<file path="src/rtl/i2c_mem_access_ctrl.sv">
// I2C subordinate memory-access controller: multi-byte address phase, RAM write/read
// sequencing with configurable read latency, wrap/stop pointer, and write protection.
module i2c_mem_access_ctrl #(
    parameter int ADDR_BYTES = 2,
    parameter int MEM_AW     = 10,
    parameter int RD_LATENCY = 1,
    parameter bit WRAP_EN    = 1'b1,
    parameter bit WP_EN      = 1'b0,
    parameter int WP_BASE    = 2**MEM_AW - 64
) (
    input  logic              clk,
    input  logic              rst_n,
    input  logic              start_det,
    input  logic              stop_det,
    input  logic              hdr_valid,
    input  logic              hdr_rw,
    input  logic              rx_valid,
    input  logic [7:0]        rx_byte,
    output logic              resp_valid,
    output logic              resp_nack,
    input  logic              tx_req,
    output logic              tx_valid,
    output logic [7:0]        tx_byte,
    input  logic              mack_valid,
    input  logic              mack_nack,
    output logic [MEM_AW-1:0] mem_addr,
    output logic [7:0]        mem_wdata,
    output logic              mem_we,
    output logic              mem_re,
    input  logic [7:0]        mem_rdata,
    output logic              busy,
    output logic              err
);
    localparam int SHW = ADDR_BYTES * 8;
    localparam logic [1:0]        LAST_BYTE = 2'(ADDR_BYTES - 1);
    localparam logic [2:0]        LAT_END   = 3'(RD_LATENCY);
    localparam logic [MEM_AW-1:0] PTR_MAX   = {MEM_AW{1'b1}};
    localparam logic [MEM_AW:0]   WP_LIM    = (MEM_AW + 1)'(WP_BASE);

    typedef enum logic [2:0] {
        S_IDLE      = 3'd0,
        S_ADDR      = 3'd1,
        S_WR_DATA   = 3'd2,
        S_RD_IDLE   = 3'd3,
        S_RD_FETCH  = 3'd4,
        S_RD_WAIT   = 3'd5,
        S_IGNORE    = 3'd6
    } state_e;

    state_e            state_q;
    logic [1:0]        cnt_q;
    logic [SHW-1:0]    shift_q;
    logic [MEM_AW-1:0] ptr_q;
    logic              ovf_q;
    logic              pend_q;
    logic              ff_q;
    logic [2:0]        lat_q;
    logic              resp_valid_q, resp_nack_q, tx_valid_q, mem_we_q, mem_re_q, err_q;
    logic [7:0]        tx_byte_q, mem_wdata_q;
    logic [MEM_AW-1:0] mem_addr_q;

    logic [SHW-1:0]    addr_new_s;
    logic              addr_ok_s;
    logic              at_top_s;
    logic              ovf_inc_s;
    logic [MEM_AW-1:0] ptr_inc_s;
    logic              writable_s;

    assign addr_new_s = SHW'({shift_q, rx_byte});
    assign addr_ok_s  = ((addr_new_s >> MEM_AW) == {SHW{1'b0}});
    assign at_top_s   = (ptr_q == PTR_MAX);
    assign ovf_inc_s  = at_top_s && !WRAP_EN;
    assign ptr_inc_s  = ovf_inc_s ? ptr_q : ptr_q + MEM_AW'(1);
    assign writable_s = !WP_EN || ({1'b0, ptr_q} < WP_LIM);

    // Transaction FSM, pointer/overflow tracking and all registered outputs
    always_ff @(posedge clk or negedge rst_n) begin
        if (!rst_n) begin
            state_q      <= S_IDLE;
            cnt_q        <= 2'd0;
            shift_q      <= {SHW{1'b0}};
            ptr_q        <= {MEM_AW{1'b0}};
            ovf_q        <= 1'b0;
            pend_q       <= 1'b0;
            ff_q         <= 1'b0;
            lat_q        <= 3'd0;
            resp_valid_q <= 1'b0;
            resp_nack_q  <= 1'b0;
            tx_valid_q   <= 1'b0;
            tx_byte_q    <= 8'h00;
            mem_we_q     <= 1'b0;
            mem_re_q     <= 1'b0;
            mem_wdata_q  <= 8'h00;
            mem_addr_q   <= {MEM_AW{1'b0}};
            err_q        <= 1'b0;
        end else begin
            resp_valid_q <= 1'b0;
            tx_valid_q   <= 1'b0;
            mem_we_q     <= 1'b0;
            mem_re_q     <= 1'b0;
            err_q        <= 1'b0;
            if (pend_q) begin
                lat_q <= lat_q + 3'd1;
            end
            if (stop_det || start_det) begin
                // Bus framing overrides everything, including a read still in flight
                state_q <= S_IDLE;
                pend_q  <= 1'b0;
            end else begin
                if (pend_q && (lat_q == LAT_END)) begin
                    pend_q     <= 1'b0;
                    tx_valid_q <= 1'b1;
                    tx_byte_q  <= ff_q ? 8'hFF : mem_rdata;
                    if (state_q == S_RD_FETCH) begin
                        state_q <= S_RD_WAIT;
                    end
                end
                case (state_q)
                    S_IDLE: begin
                        if (hdr_valid) begin
                            state_q <= hdr_rw ? S_RD_IDLE : S_ADDR;
                            cnt_q   <= 2'd0;
                        end
                    end
                    S_ADDR: begin
                        if (tx_req) begin
                            err_q <= 1'b1;
                        end
                        if (rx_valid) begin
                            resp_valid_q <= 1'b1;
                            shift_q      <= addr_new_s;
                            if (cnt_q == LAST_BYTE) begin
                                if (addr_ok_s) begin
                                    ptr_q       <= addr_new_s[MEM_AW-1:0];
                                    ovf_q       <= 1'b0;
                                    resp_nack_q <= 1'b0;
                                    state_q     <= S_WR_DATA;
                                end else begin
                                    resp_nack_q <= 1'b1;
                                    state_q     <= S_IGNORE;
                                end
                            end else begin
                                cnt_q       <= cnt_q + 2'd1;
                                resp_nack_q <= 1'b0;
                            end
                        end
                    end
                    S_WR_DATA: begin
                        if (tx_req) begin
                            err_q <= 1'b1;
                        end
                        if (hdr_valid) begin
                            state_q <= hdr_rw ? S_RD_IDLE : S_ADDR;
                            cnt_q   <= 2'd0;
                        end else if (rx_valid) begin
                            resp_valid_q <= 1'b1;
                            if (ovf_q) begin
                                resp_nack_q <= 1'b1;
                            end else if (!writable_s) begin
                                resp_nack_q <= 1'b1;
                                state_q     <= S_IGNORE;
                            end else begin
                                resp_nack_q <= 1'b0;
                                mem_we_q    <= 1'b1;
                                mem_addr_q  <= ptr_q;
                                mem_wdata_q <= rx_byte;
                                ptr_q       <= ptr_inc_s;
                                ovf_q       <= ovf_inc_s;
                            end
                        end
                    end
                    S_RD_IDLE, S_RD_WAIT: begin
                        if (rx_valid) begin
                            err_q <= 1'b1;
                        end
                        if (tx_req) begin
                            // An overflowed pointer still goes through the fetch timing, returning 0xFF
                            state_q <= S_RD_FETCH;
                            pend_q  <= 1'b1;
                            lat_q   <= 3'd0;
                            ff_q    <= ovf_q;
                            if (!ovf_q) begin
                                mem_re_q   <= 1'b1;
                                mem_addr_q <= ptr_q;
                                ptr_q      <= ptr_inc_s;
                                ovf_q      <= ovf_inc_s;
                            end
                        end else if ((state_q == S_RD_WAIT) && mack_valid) begin
                            state_q <= mack_nack ? S_IGNORE : S_RD_IDLE;
                        end
                    end
                    S_RD_FETCH: begin
                        if (rx_valid || tx_req) begin
                            err_q <= 1'b1;
                        end
                    end
                    S_IGNORE: begin
                        if (rx_valid) begin
                            resp_valid_q <= 1'b1;
                            resp_nack_q  <= 1'b1;
                        end
                        if (tx_req) begin
                            if (pend_q) begin
                                err_q <= 1'b1;
                            end else begin
                                pend_q <= 1'b1;
                                ff_q   <= 1'b1;
                                lat_q  <= 3'd0;
                            end
                        end
                    end
                    default: begin
                        state_q <= S_IDLE;
                    end
                endcase
            end
        end
    end

    assign resp_valid = resp_valid_q;
    assign resp_nack  = resp_nack_q;
    assign tx_valid   = tx_valid_q;
    assign tx_byte    = tx_byte_q;
    assign mem_addr   = mem_addr_q;
    assign mem_wdata  = mem_wdata_q;
    assign mem_we     = mem_we_q;
    assign mem_re     = mem_re_q;
    assign err        = err_q;
    assign busy       = (state_q != S_IDLE);

endmodule

</file>
<file path="config.mk">
export PLATFORM = asap7
export DESIGN_NAME = i2c_mem_access_ctrl
export DESIGN_NICKNAME = d
export VERILOG_FILES = /design/src/rtl/i2c_mem_access_ctrl.sv
export SDC_FILE = /design/constraint.sdc
export NUM_CORES = 1
export LEC_CHECK = 0
export ABC_CLOCK_PERIOD_IN_PS = 560
export BUFFER_PORTS_ARGS = -buffer_cell BUFx2_ASAP7_75t_R
export CAP_MARGIN = 20
export CORE_UTILIZATION = 36
export CORNER = WC
export CTS_BUF_LIST = BUFx16f_ASAP7_75t_R
export DETAILED_ROUTE_END_ITERATION = 16
export PLACE_DENSITY = 0.57
export SYNTH_ARGS = -nofsm -noshare
export SYNTH_HDL_FRONTEND = slang
export SYNTH_SLANG_ARGS = --single-unit
</file>
<file path="constraint.sdc">
# times in ps, capacitances in fF
create_clock -name clk -period 560 [get_ports clk]
set_input_delay 56 -clock clk [delete_from_list [all_inputs] [get_ports clk]]
set_output_delay 56 -clock clk [all_outputs]
set_load 0.5 [all_outputs]
</file>
==> Word-level counts from Yosys, hierarchy flattened <==
Index checks and enable logic that the tools add are counted.
{ "classes": {"reduce_logical": 25, "eq_ne": 19, "mux": 79, "n_bitwise": 3, "n_addsub": 3} }
{ "ops": {"columns": ["op", "n"], "rows": [
  ["$mux W10", 11],
  ["$mux W3", 15],
  ["$mux W1", 37],
  ["$pmux W10 S3", 1],
  ["$ne A2 B2 Y1 const B", 10],
  ["$pmux W10 S2", 1],
  ["$reduce_and A5 Y1", 4],
  ["$logic_not A16 Y1", 1],
  ["$pmux W3 S4", 1],
  ["$add A10 B1 Y10 const B", 1],
  ["$reduce_or A2 Y1", 5],
  ["$eq A3 B3 Y1 const B", 3],
  ["$reduce_bool A3 Y1", 3],
  ["$mux W2", 4],
  ["$mux W8", 1],
  ["$reduce_and A8 Y1", 1],
  ["$eq A3 B1 Y1 const B", 2],
  ["$eq A3 B2 Y1 const B", 2],
  ["$pmux W1 S2", 3],
  ["$pmux W1 S3", 2],
  ["$pmux W3 S2", 1],
  ["$reduce_and A6 Y1", 1],
  ["$reduce_bool A2 Y1", 3],
  ["$pmux W1 S4", 1],
  ["11 further kinds", 15]
]} }
{ "totals": {"elab_cells": 146, "register_bits": 61, "out_inout_bits": 33} }

==> Depth between registers and ports, before layout <==
Gate-level depths: netlist (run 1).
{ "depth": {"depth_word": 7, "mapped_depth": 8} }

==> Worst setup path before layout (run 1) <==
OpenSTA, ideal clock, no wires.
{ "synth_path": {"kind": "reg-to-reg", "startpoint": "register state_q[2]", "endpoint": "register ptr_q[1]", "setup_time_ps": 42.0, "arrival_ps": 380.6, "n_path_buf": 2, "stages_incl_launch_ff": 7, "setup_slack_ps": 137.4, "cell_sequence": "DFFASRHQNx1 BUFx12f AND2x4 OA33x2 BUFx6f OA211x2 OAI22x1"} }
{ "synth_via": {"elab_chain_cells": 4, "word_cells_on_any_way": 14, "classes_between": "eq/ne: 10; mux: 1; reduce/logical: 3"} }
{ "synth_rtl": {"columns": ["element", "line_no", "source"], "rows": [
  ["from (decl)", "50", "state_e state_q;"],
  ["from (signal assigned)", "121", "state_q <= hdr_rw ? S_RD_IDLE : S_ADDR;"],
  ["from (signal assigned)", "153", "state_q <= hdr_rw ? S_RD_IDLE : S_ADDR;"],
  ["from (signal assigned)", "189", "state_q <= mack_nack ? S_IGNORE : S_RD_IDLE;"],
  ["$eq A3 B3 Y1 or $eq A3 B2 Y1 (tied branches)", "118", "case (state_q)"],
  ["$reduce_or A2 Y1", "118", null],
  ["$ne A2 B2 Y1 (no source line) or $reduce_bool A3 Y1 (tied branches)", null, null],
  ["$reduce_and A8 Y1 (no source line)", null, null],
  ["to (signal assigned)", "134", "ptr_q <= addr_new_s[MEM_AW-1:0];"],
  ["to (signal assigned)", "167", "ptr_q <= ptr_inc_s;"],
  ["to (signal assigned)", "185", "ptr_q <= ptr_inc_s;"],
  ["to (decl)", "53", "logic [MEM_AW-1:0] ptr_q;"]
]} }
Several ways; a longest one is shown, not always the timed one.
A chain may end at the register's enable or synchronous reset.

==> Final worst setup path (run 1) <==
{ "layout_path": {"startpoint": "register state_q[2]", "endpoint": "register ptr_q[6]"} }
The elaborated chain is that of the path after synthesis.

==> results.py, run 1 <==
metrics = {
    "global_routing": {
        "grt_start_max_net_pins": 51,
        "grt.total_usage": 0.06580,
        "grt_pass1_wl_microns": 1531,
        "grt_pass1_vias": 3244,
        "grt_overflow": 0,
    },
    "timing": {
        "rsz0062_at_grt": "false",
        "fin_setup_tns_ps": 0,
        "slew_violations": 0,
        "period_share": 0.8839,
        "fin_crit_ps": 495.0,
        "slew_headroom": 0.2077,
        "skew_ps": 5.519,
        "setup_viol": 0,
        "fmax_mhz": 2020,
        "final_hold_viol_count": 0,
        "worstMarginPinSlew_ps": 253.5,
    },
    "worst_hold_path": {
        "min_from": "rx_byte[7]",
        "min_path_cells": 3,
        "min_to": "ptr_q[7]$_DFFE_PN0P_",
        "hold_path.class": "in2reg",
    },
    "cts": {
        "clk_latency_ps": 66,
        "cts-root-buf": "BUFx16f",
        "cts.clk_slew.worst_paths_ps": 14,
        "numCtsBuffers": 9,
        "holdBufCountCts": 0,
        "cts_tree": "done",
        "clock_sinks": 60,
        "postCtsSetupBuffers": 0,
        "ctsResizeCount": 0,
        "clk_path_buf_depth": 2,
        "h-tree-depth": 3,
    },
    "yosys": {
        "synth_top_cell_by_area": "DFFASRHQNx1",
        "syn_inst": 339,
        "synth.area.top_cells": "DFFASRHQNx1, OA21x2, NAND2x1, INVx1, AO21x1",
        "avgSynthCellArea_sq_um": 0.1439,
        "seq_area_frac_synth": 0.4661,
        "ys_ff_latch": 60,
        "yosysWarnings": 1,
        "synthesis.area_sq_um": 48.80,
        "synth_compound_area_frac": 0.2324,
        "synthAdderAreaFrac": 0,
        "synth_comb_area_leader": "compound AO/OA/AOI/OAI gates",
        "synth_xor_area_frac": 0.01344,
        "synth_top_area_share": 0.4661,
        "yosysUniqueCellTypes": 41,
        "synth_simple_gate_area_frac": 0.1867,
    },
    "critical_path": {
        "cp_max_fo": 12,
        "cp_slowest_cell": "DFFASRHQNx1",
        "worstSetupPathType": "reg2reg",
        "rrSetupSlack_ps": 65,
        "path_cells": "NAND2x2 -> OA21x2 -> AND4x1 -> NAND2x2 -> OA22x2",
        "cp_common_cell": "NAND2x2",
        "r2r-start": "state_q[2]$_DFF_PN0_",
        "cpPeakStageDelay_ps": 147,
        "start_kind": "flop",
        "critical_path_required_ps": 614,
        "worstPathArrival_ps": 549,
        "cp-end-kind": "flop",
        "r2r_cells": 5,
        "regToRegEndpoint": "ptr_q[6]$_DFFE_PN0P_",
    },
    "detailed_routing": {
        "routed-via-count": 3412,
        "drc": 0,
        "final_antenna_net_count": 0,
        "first_pass_iters": 4,
        "viasPerCell": 6.272,
        "wl_per_cell_microns": 1.722,
        "wl_microns": 937,
        "drt_iter0_drc": 74,
    },
    "die": {
        "core_area_sq_um": 131.7,
        "rows": 42,
        "die_area_sq_um": 186.1,
        "io_pins": 59,
        "die_w_microns": 13.64,
        "dieHeight_microns": 13.64,
        "initial_core_util": 0.3707,
    },
    "power": {
        "power_per_cell_area_nw_per_um2": 5418,
        "leakage_nw": 614.8,
        "power_mw": 0.3231,
        "peakVddDrop_v": 0.001976,
    },
    "cells_and_area": {
        "area_growth_pct": 22.20,
        "nNetsFinal": 484,
        "fillers": 706,
        "diodes": 0,
        "drive_gt1_frac": 0.3283,
        "utilization": 0.4529,
    },
    "run": {
        "cap_violations": 0,
    },
    "place": {
        "gp_congestion": 0.5143,
        "post-dp-hpwl_microns": 676.1,
        "portBuffers": 58,
    },
    "run_status": {
        "outcome": "complete, no violations",
    },
}
[metal layers]
layer  routed length (microns)  up-vias  GRT usage
M7                           0        -          0
M6                           0        0          0
M5                          26        0    0.02217
M4                          80       40    0.03171
M3                         433      153     0.1211
M2                         396     1914     0.1497
M1                           -     1305          -
[layout make-up]
type | count | area, sq um | share of cell area
timing repair buffer | 65 | 4.841 | 0.08117
inverter | 60 | 2.726 | 0.04572
sequential | 60 | 22.74 | 0.3814
multi-input combinational | 202 | 21.11 | 0.3540
tap | 84 | 2.449 | 0.04108
tie | 60 | 2.624 | 0.04401
clock buffer | 9 | 2.887 | 0.04841
clock inverter | 4 | 0.2479 | 0.004156
[power breakdown]
group | internal (mW) | total, mW | switching (mW) | leakage (nW)
combinational | 0.0359 | 0.0670 | 0.0307 | 407
sequential | 0.107 | 0.125 | 0.0177 | 141
clock | 0.0875 | 0.131 | 0.0440 | 66.8
total | 0.230 | 0.323 | 0.0924 | 615
[worst max path at each step]
stage | startpoint | endpoint | slack (ps) | cells after the start
2_1_floorplan | state_q[2]$_DFF_PN0_ | ptr_q[1]$_DFFE_PN0P_ | 137 | 6
3_3_place_gp | state_q[2]$_DFF_PN0_ | ptr_q[6]$_DFFE_PN0P_ | 69 | 5
3_5_place_dp | state_q[2]$_DFF_PN0_ | ptr_q[6]$_DFFE_PN0P_ | 69 | 5
4_1_cts | state_q[2]$_DFF_PN0_ | ptr_q[3]$_DFFE_PN0P_ | 67 | 5
5_1_grt | state_q[2]$_DFF_PN0_ | ptr_q[6]$_DFFE_PN0P_ | 46 | 5
6_report | state_q[2]$_DFF_PN0_ | ptr_q[6]$_DFFE_PN0P_ | 65 | 5
[sequential cells by signal, summed over array words and instances, names as in the netlist, 2 cells and up]
register	count
shift_q	8
mem_wdata	8
tx_byte	8
ptr_q	10
state_q	3
lat_q	3
mem_addr	10
cnt_q	2
[synthesized netlist by cell type (all sizes together)]
cell	instances
AO211	1
OR2	3
OR3	14
NOR3	1
AOI22	3
OR4	3
AND2	11
AO32	6
OR5	1
AND3	10
AOI221	2
NAND2	32
NOR2	18
OAI22	6
XNOR2	2
INV	60
AND4	5
TIEHI	1
AO22	1
OAI21	1
AOI211	1
OA21	33
AO21	20
AOI21	11
DFFASRHQN	60
OA22	3
BUF	16
OA211	11
OA33	1
XOR2	2
[per-stage QoR]
stage / area [sq um] / instances / setup slack (ps) / hold WS, ps
2_1_floorplan: 51.38 / 398 / 137.4 / 27.75
3_3_place_gp: 56.50 / 531 / 69.41 / 91.16
3_5_place_dp: 56.50 / 531 / 69.26 / 93.38
4_1_cts: 59.63 / 544 / 66.85 / 25.48
5_1_grt: 59.63 / 544 / 45.77 / 25.88
6_report: 59.63 / 544 / 65.01 / 27.59
[worst max-delay path: cells and delay by family, from the launching register on]
family,cells,cell delay (ps)
AO/OA/AOI/OAI,2,114
AND/OR/NAND/NOR,3,220
flip-flops,1,147
[cells by family (layout without fill, tap and decap cells)]
kind of cell | Yosys count | count (layout)
other | 1 | 60
flip-flops | 60 | 60
XOR/XNOR | 4 | 4
buffers and inverters | 76 | 138
AND/OR/NAND/NOR | 98 | 98
AO/OA/AOI/OAI | 100 | 100
[layout by cell type (no fill, tap or decap), types with 6 or more instances in the layout]
cell and count:
AND2x2 9, NAND2x1 30, DFFASRHQNx1 60, BUFx16f 9, TIEHIx1 60, INVx1 58, AOI21x1 11, AND3x1 10
OAI22x1 6, NOR2x1 17, AO21x1 20, OA21x2 33, OA211x2 11, OR3x1 14, AO32x1 6, BUFx2 62
(Power assumes the default switching activity.)
==> run 2: changes to the inputs <==
Settings changed: CORE_ASPECT_RATIO set to 0.9, CORE_UTILIZATION 36 to 55, PLACE_DENSITY 0.57 to 0.8.
==> run 2 against run 1 <==
Core utilization increased by 24 points. Final area down 1.1%. Count of clock-buffer cells in the layout did not move. First-iteration DRC count is 49% higher. Wire length decreased by 5.9%. Maximum frequency down 2.1%. Critical path type unchanged. Largest cell class unchanged. Largest power group unchanged.
==> results.py, run 2 (synthesis results as in run 1) <==
metrics = {
    "run_status": {
        "outcome": "complete, no violations",
    },
    "global_routing": {
        "grt_overflow": 0,
        "grt_pass1_vias": 3177,
        "grt_pass1_wl_microns": 1439,
        "grt.total_usage": 0.08516,
        "grt_start_max_net_pins": 51,
    },
    "die": {
        "core_area_sq_um": 85.38,
        "dieHeight_microns": 10.94,
        "rows": 32,
        "initial_core_util": 0.5716,
        "die_area_sq_um": 130.4,
        "io_pins": 59,
        "die_w_microns": 11.93,
    },
    "power": {
        "power_per_cell_area_nw_per_um2": 5455,
        "peakVddDrop_v": 0.001992,
        "leakage_nw": 613.5,
    },
    "cts": {
        "holdBufCountCts": 0,
        "h-tree-depth": 3,
        "ctsResizeCount": 0,
        "cts.clk_slew.worst_paths_ps": 14,
        "clk_latency_ps": 66,
        "numCtsBuffers": 9,
        "cts-root-buf": "BUFx16f",
        "clock_sinks": 60,
        "clk_path_buf_depth": 2,
        "postCtsSetupBuffers": 0,
        "cts_tree": "done",
    },
    "timing": {
        "fmax_mhz": 1977,
        "whs_ps": 28.69,
        "skew_ps": 7.241,
        "setup_viol": 0,
        "fin_crit_ps": 505.8,
        "period_share": 0.9032,
        "rsz0062_at_grt": "false",
        "slew_violations": 0,
        "worstMarginPinSlew_ps": 241.5,
        "fin_setup_tns_ps": 0,
        "final_hold_viol_count": 0,
        "slew_headroom": 0.2452,
        "setup_slack_ps": 54.21,
    },
    "critical_path": {
        "r2r_cells": 5,
        "cp_common_cell": "NAND2x2",
        "cp_max_fo": 12,
        "worstPathArrival_ps": 560,
        "regToRegEndpoint": "ptr_q[3]$_DFFE_PN0P_",
        "cpPeakStageDelay_ps": 155,
        "cp_slowest_cell": "DFFASRHQNx1",
        "critical_path_required_ps": 614,
        "path_cells": "NAND2x2 -> OA21x2 -> AND4x1 -> NAND2x2 -> OA22x2",
        "rrSetupSlack_ps": 54,
        "cp-end-kind": "flop",
        "worstSetupPathType": "reg2reg",
        "r2r-start": "state_q[2]$_DFF_PN0_",
        "start_kind": "flop",
    },
    "cells_and_area": {
        "final_common_cell": "BUFx2",
        "diodes": 0,
        "finalNonFillerCells": 524,
        "mostFrequentLayoutCells": "BUFx2, DFFASRHQNx1, TIEHIx1, INVx1, OA21x2",
        "drive_gt1_frac": 0.3283,
        "area_growth_pct": 20.91,
        "nNetsFinal": 483,
        "final_cell_area_sq_um": 59.01,
    },
    "place": {
        "post-dp-hpwl_microns": 652.6,
        "gp_congestion": 0.5520,
        "placed_area_sq_um": 55.84,
        "portBuffers": 58,
        "place_ws_ps": 63.31,
        "placed_cells_incl_taps": 510,
    },
    "detailed_routing": {
        "viasPerCell": 6.433,
        "wl_m2_microns": 329,
        "drc": 0,
        "top_layer": "M5",
        "wl_per_cell_microns": 1.683,
        "first_pass_iters": 4,
        "m3_length_microns": 421,
        "routed-via-count": 3371,
        "drt_iter0_drc": 110,
        "wl_microns": 882,
        "final_antenna_net_count": 0,
        "m4_length_microns": 101,
    },
    "run": {
        "cap_violations": 0,
    },
    "worst_hold_path": {
        "min_path_cells": 3,
        "min_from": "rx_byte[7]",
        "min_to": "ptr_q[7]$_DFFE_PN0P_",
        "hold_path.class": "in2reg",
    },
}
-- run 2: cell types whose count changed in the layout (fill, tap and decap cells not counted) --
cell,delta
INVx2,+3
BUFx2,-1
INVx3,-2
-- run 2: worst max path at each step --
stage	startpoint	endpoint	depth (start not counted)
after CTS	state_q[2]$_DFF_PN0_	ptr_q[3]$_DFFE_PN0P_	5
after global routing	state_q[2]$_DFF_PN0_	ptr_q[3]$_DFFE_PN0P_	5
after floorplan	state_q[2]$_DFF_PN0_	ptr_q[1]$_DFFE_PN0P_	6
after global placement	state_q[2]$_DFF_PN0_	ptr_q[1]$_DFFE_PN0P_	5
final	state_q[2]$_DFF_PN0_	ptr_q[3]$_DFFE_PN0P_	5
after detailed placement	state_q[2]$_DFF_PN0_	ptr_q[0]$_DFFE_PN0P_	5
-- run 2: final cells by class --
cell class	count	area, sq um
Fill cell	453	26.38
Inverter	60	2.726
Tap cell	64	1.866
Timing Repair Buffer	64	4.768
Clock inverter	5	0.2770
Multi-Input combinational cell	202	21.11
Tie cell	60	2.624
Clock buffer	9	2.887
Sequential cell	60	22.74
-- run 2: through the flow --
step                utilization  power, mW
floorplan                     -     0.1755
global placement         0.6540     0.1916
detailed placement       0.6540     0.1931
CTS                      0.6911     0.3229
global route             0.6911     0.3316
finish                   0.6911     0.3219
-- run 2: layer usage --
layer  vias up  global-route usage
M1        1305                   -
M2        1833              0.2001
M3         198              0.1606
M4          35             0.03523
M5           0             0.02542
M6           0                   0
M7           -                   0
-- run 2: power by group --
group	internal, mW	switching [mW]
combinational	0.0358	0.0311
clock	0.0873	0.0424
sequential	0.107	0.0178
total	0.230	0.0913
-- run 2: critical path, delay by kind of cell (launching register included) --
| kind | cells | cell delay [ps] |
|---|---|---|
| simple gates | 3 | 219 |
| flops | 1 | 155 |
| compound gates | 2 | 116 |
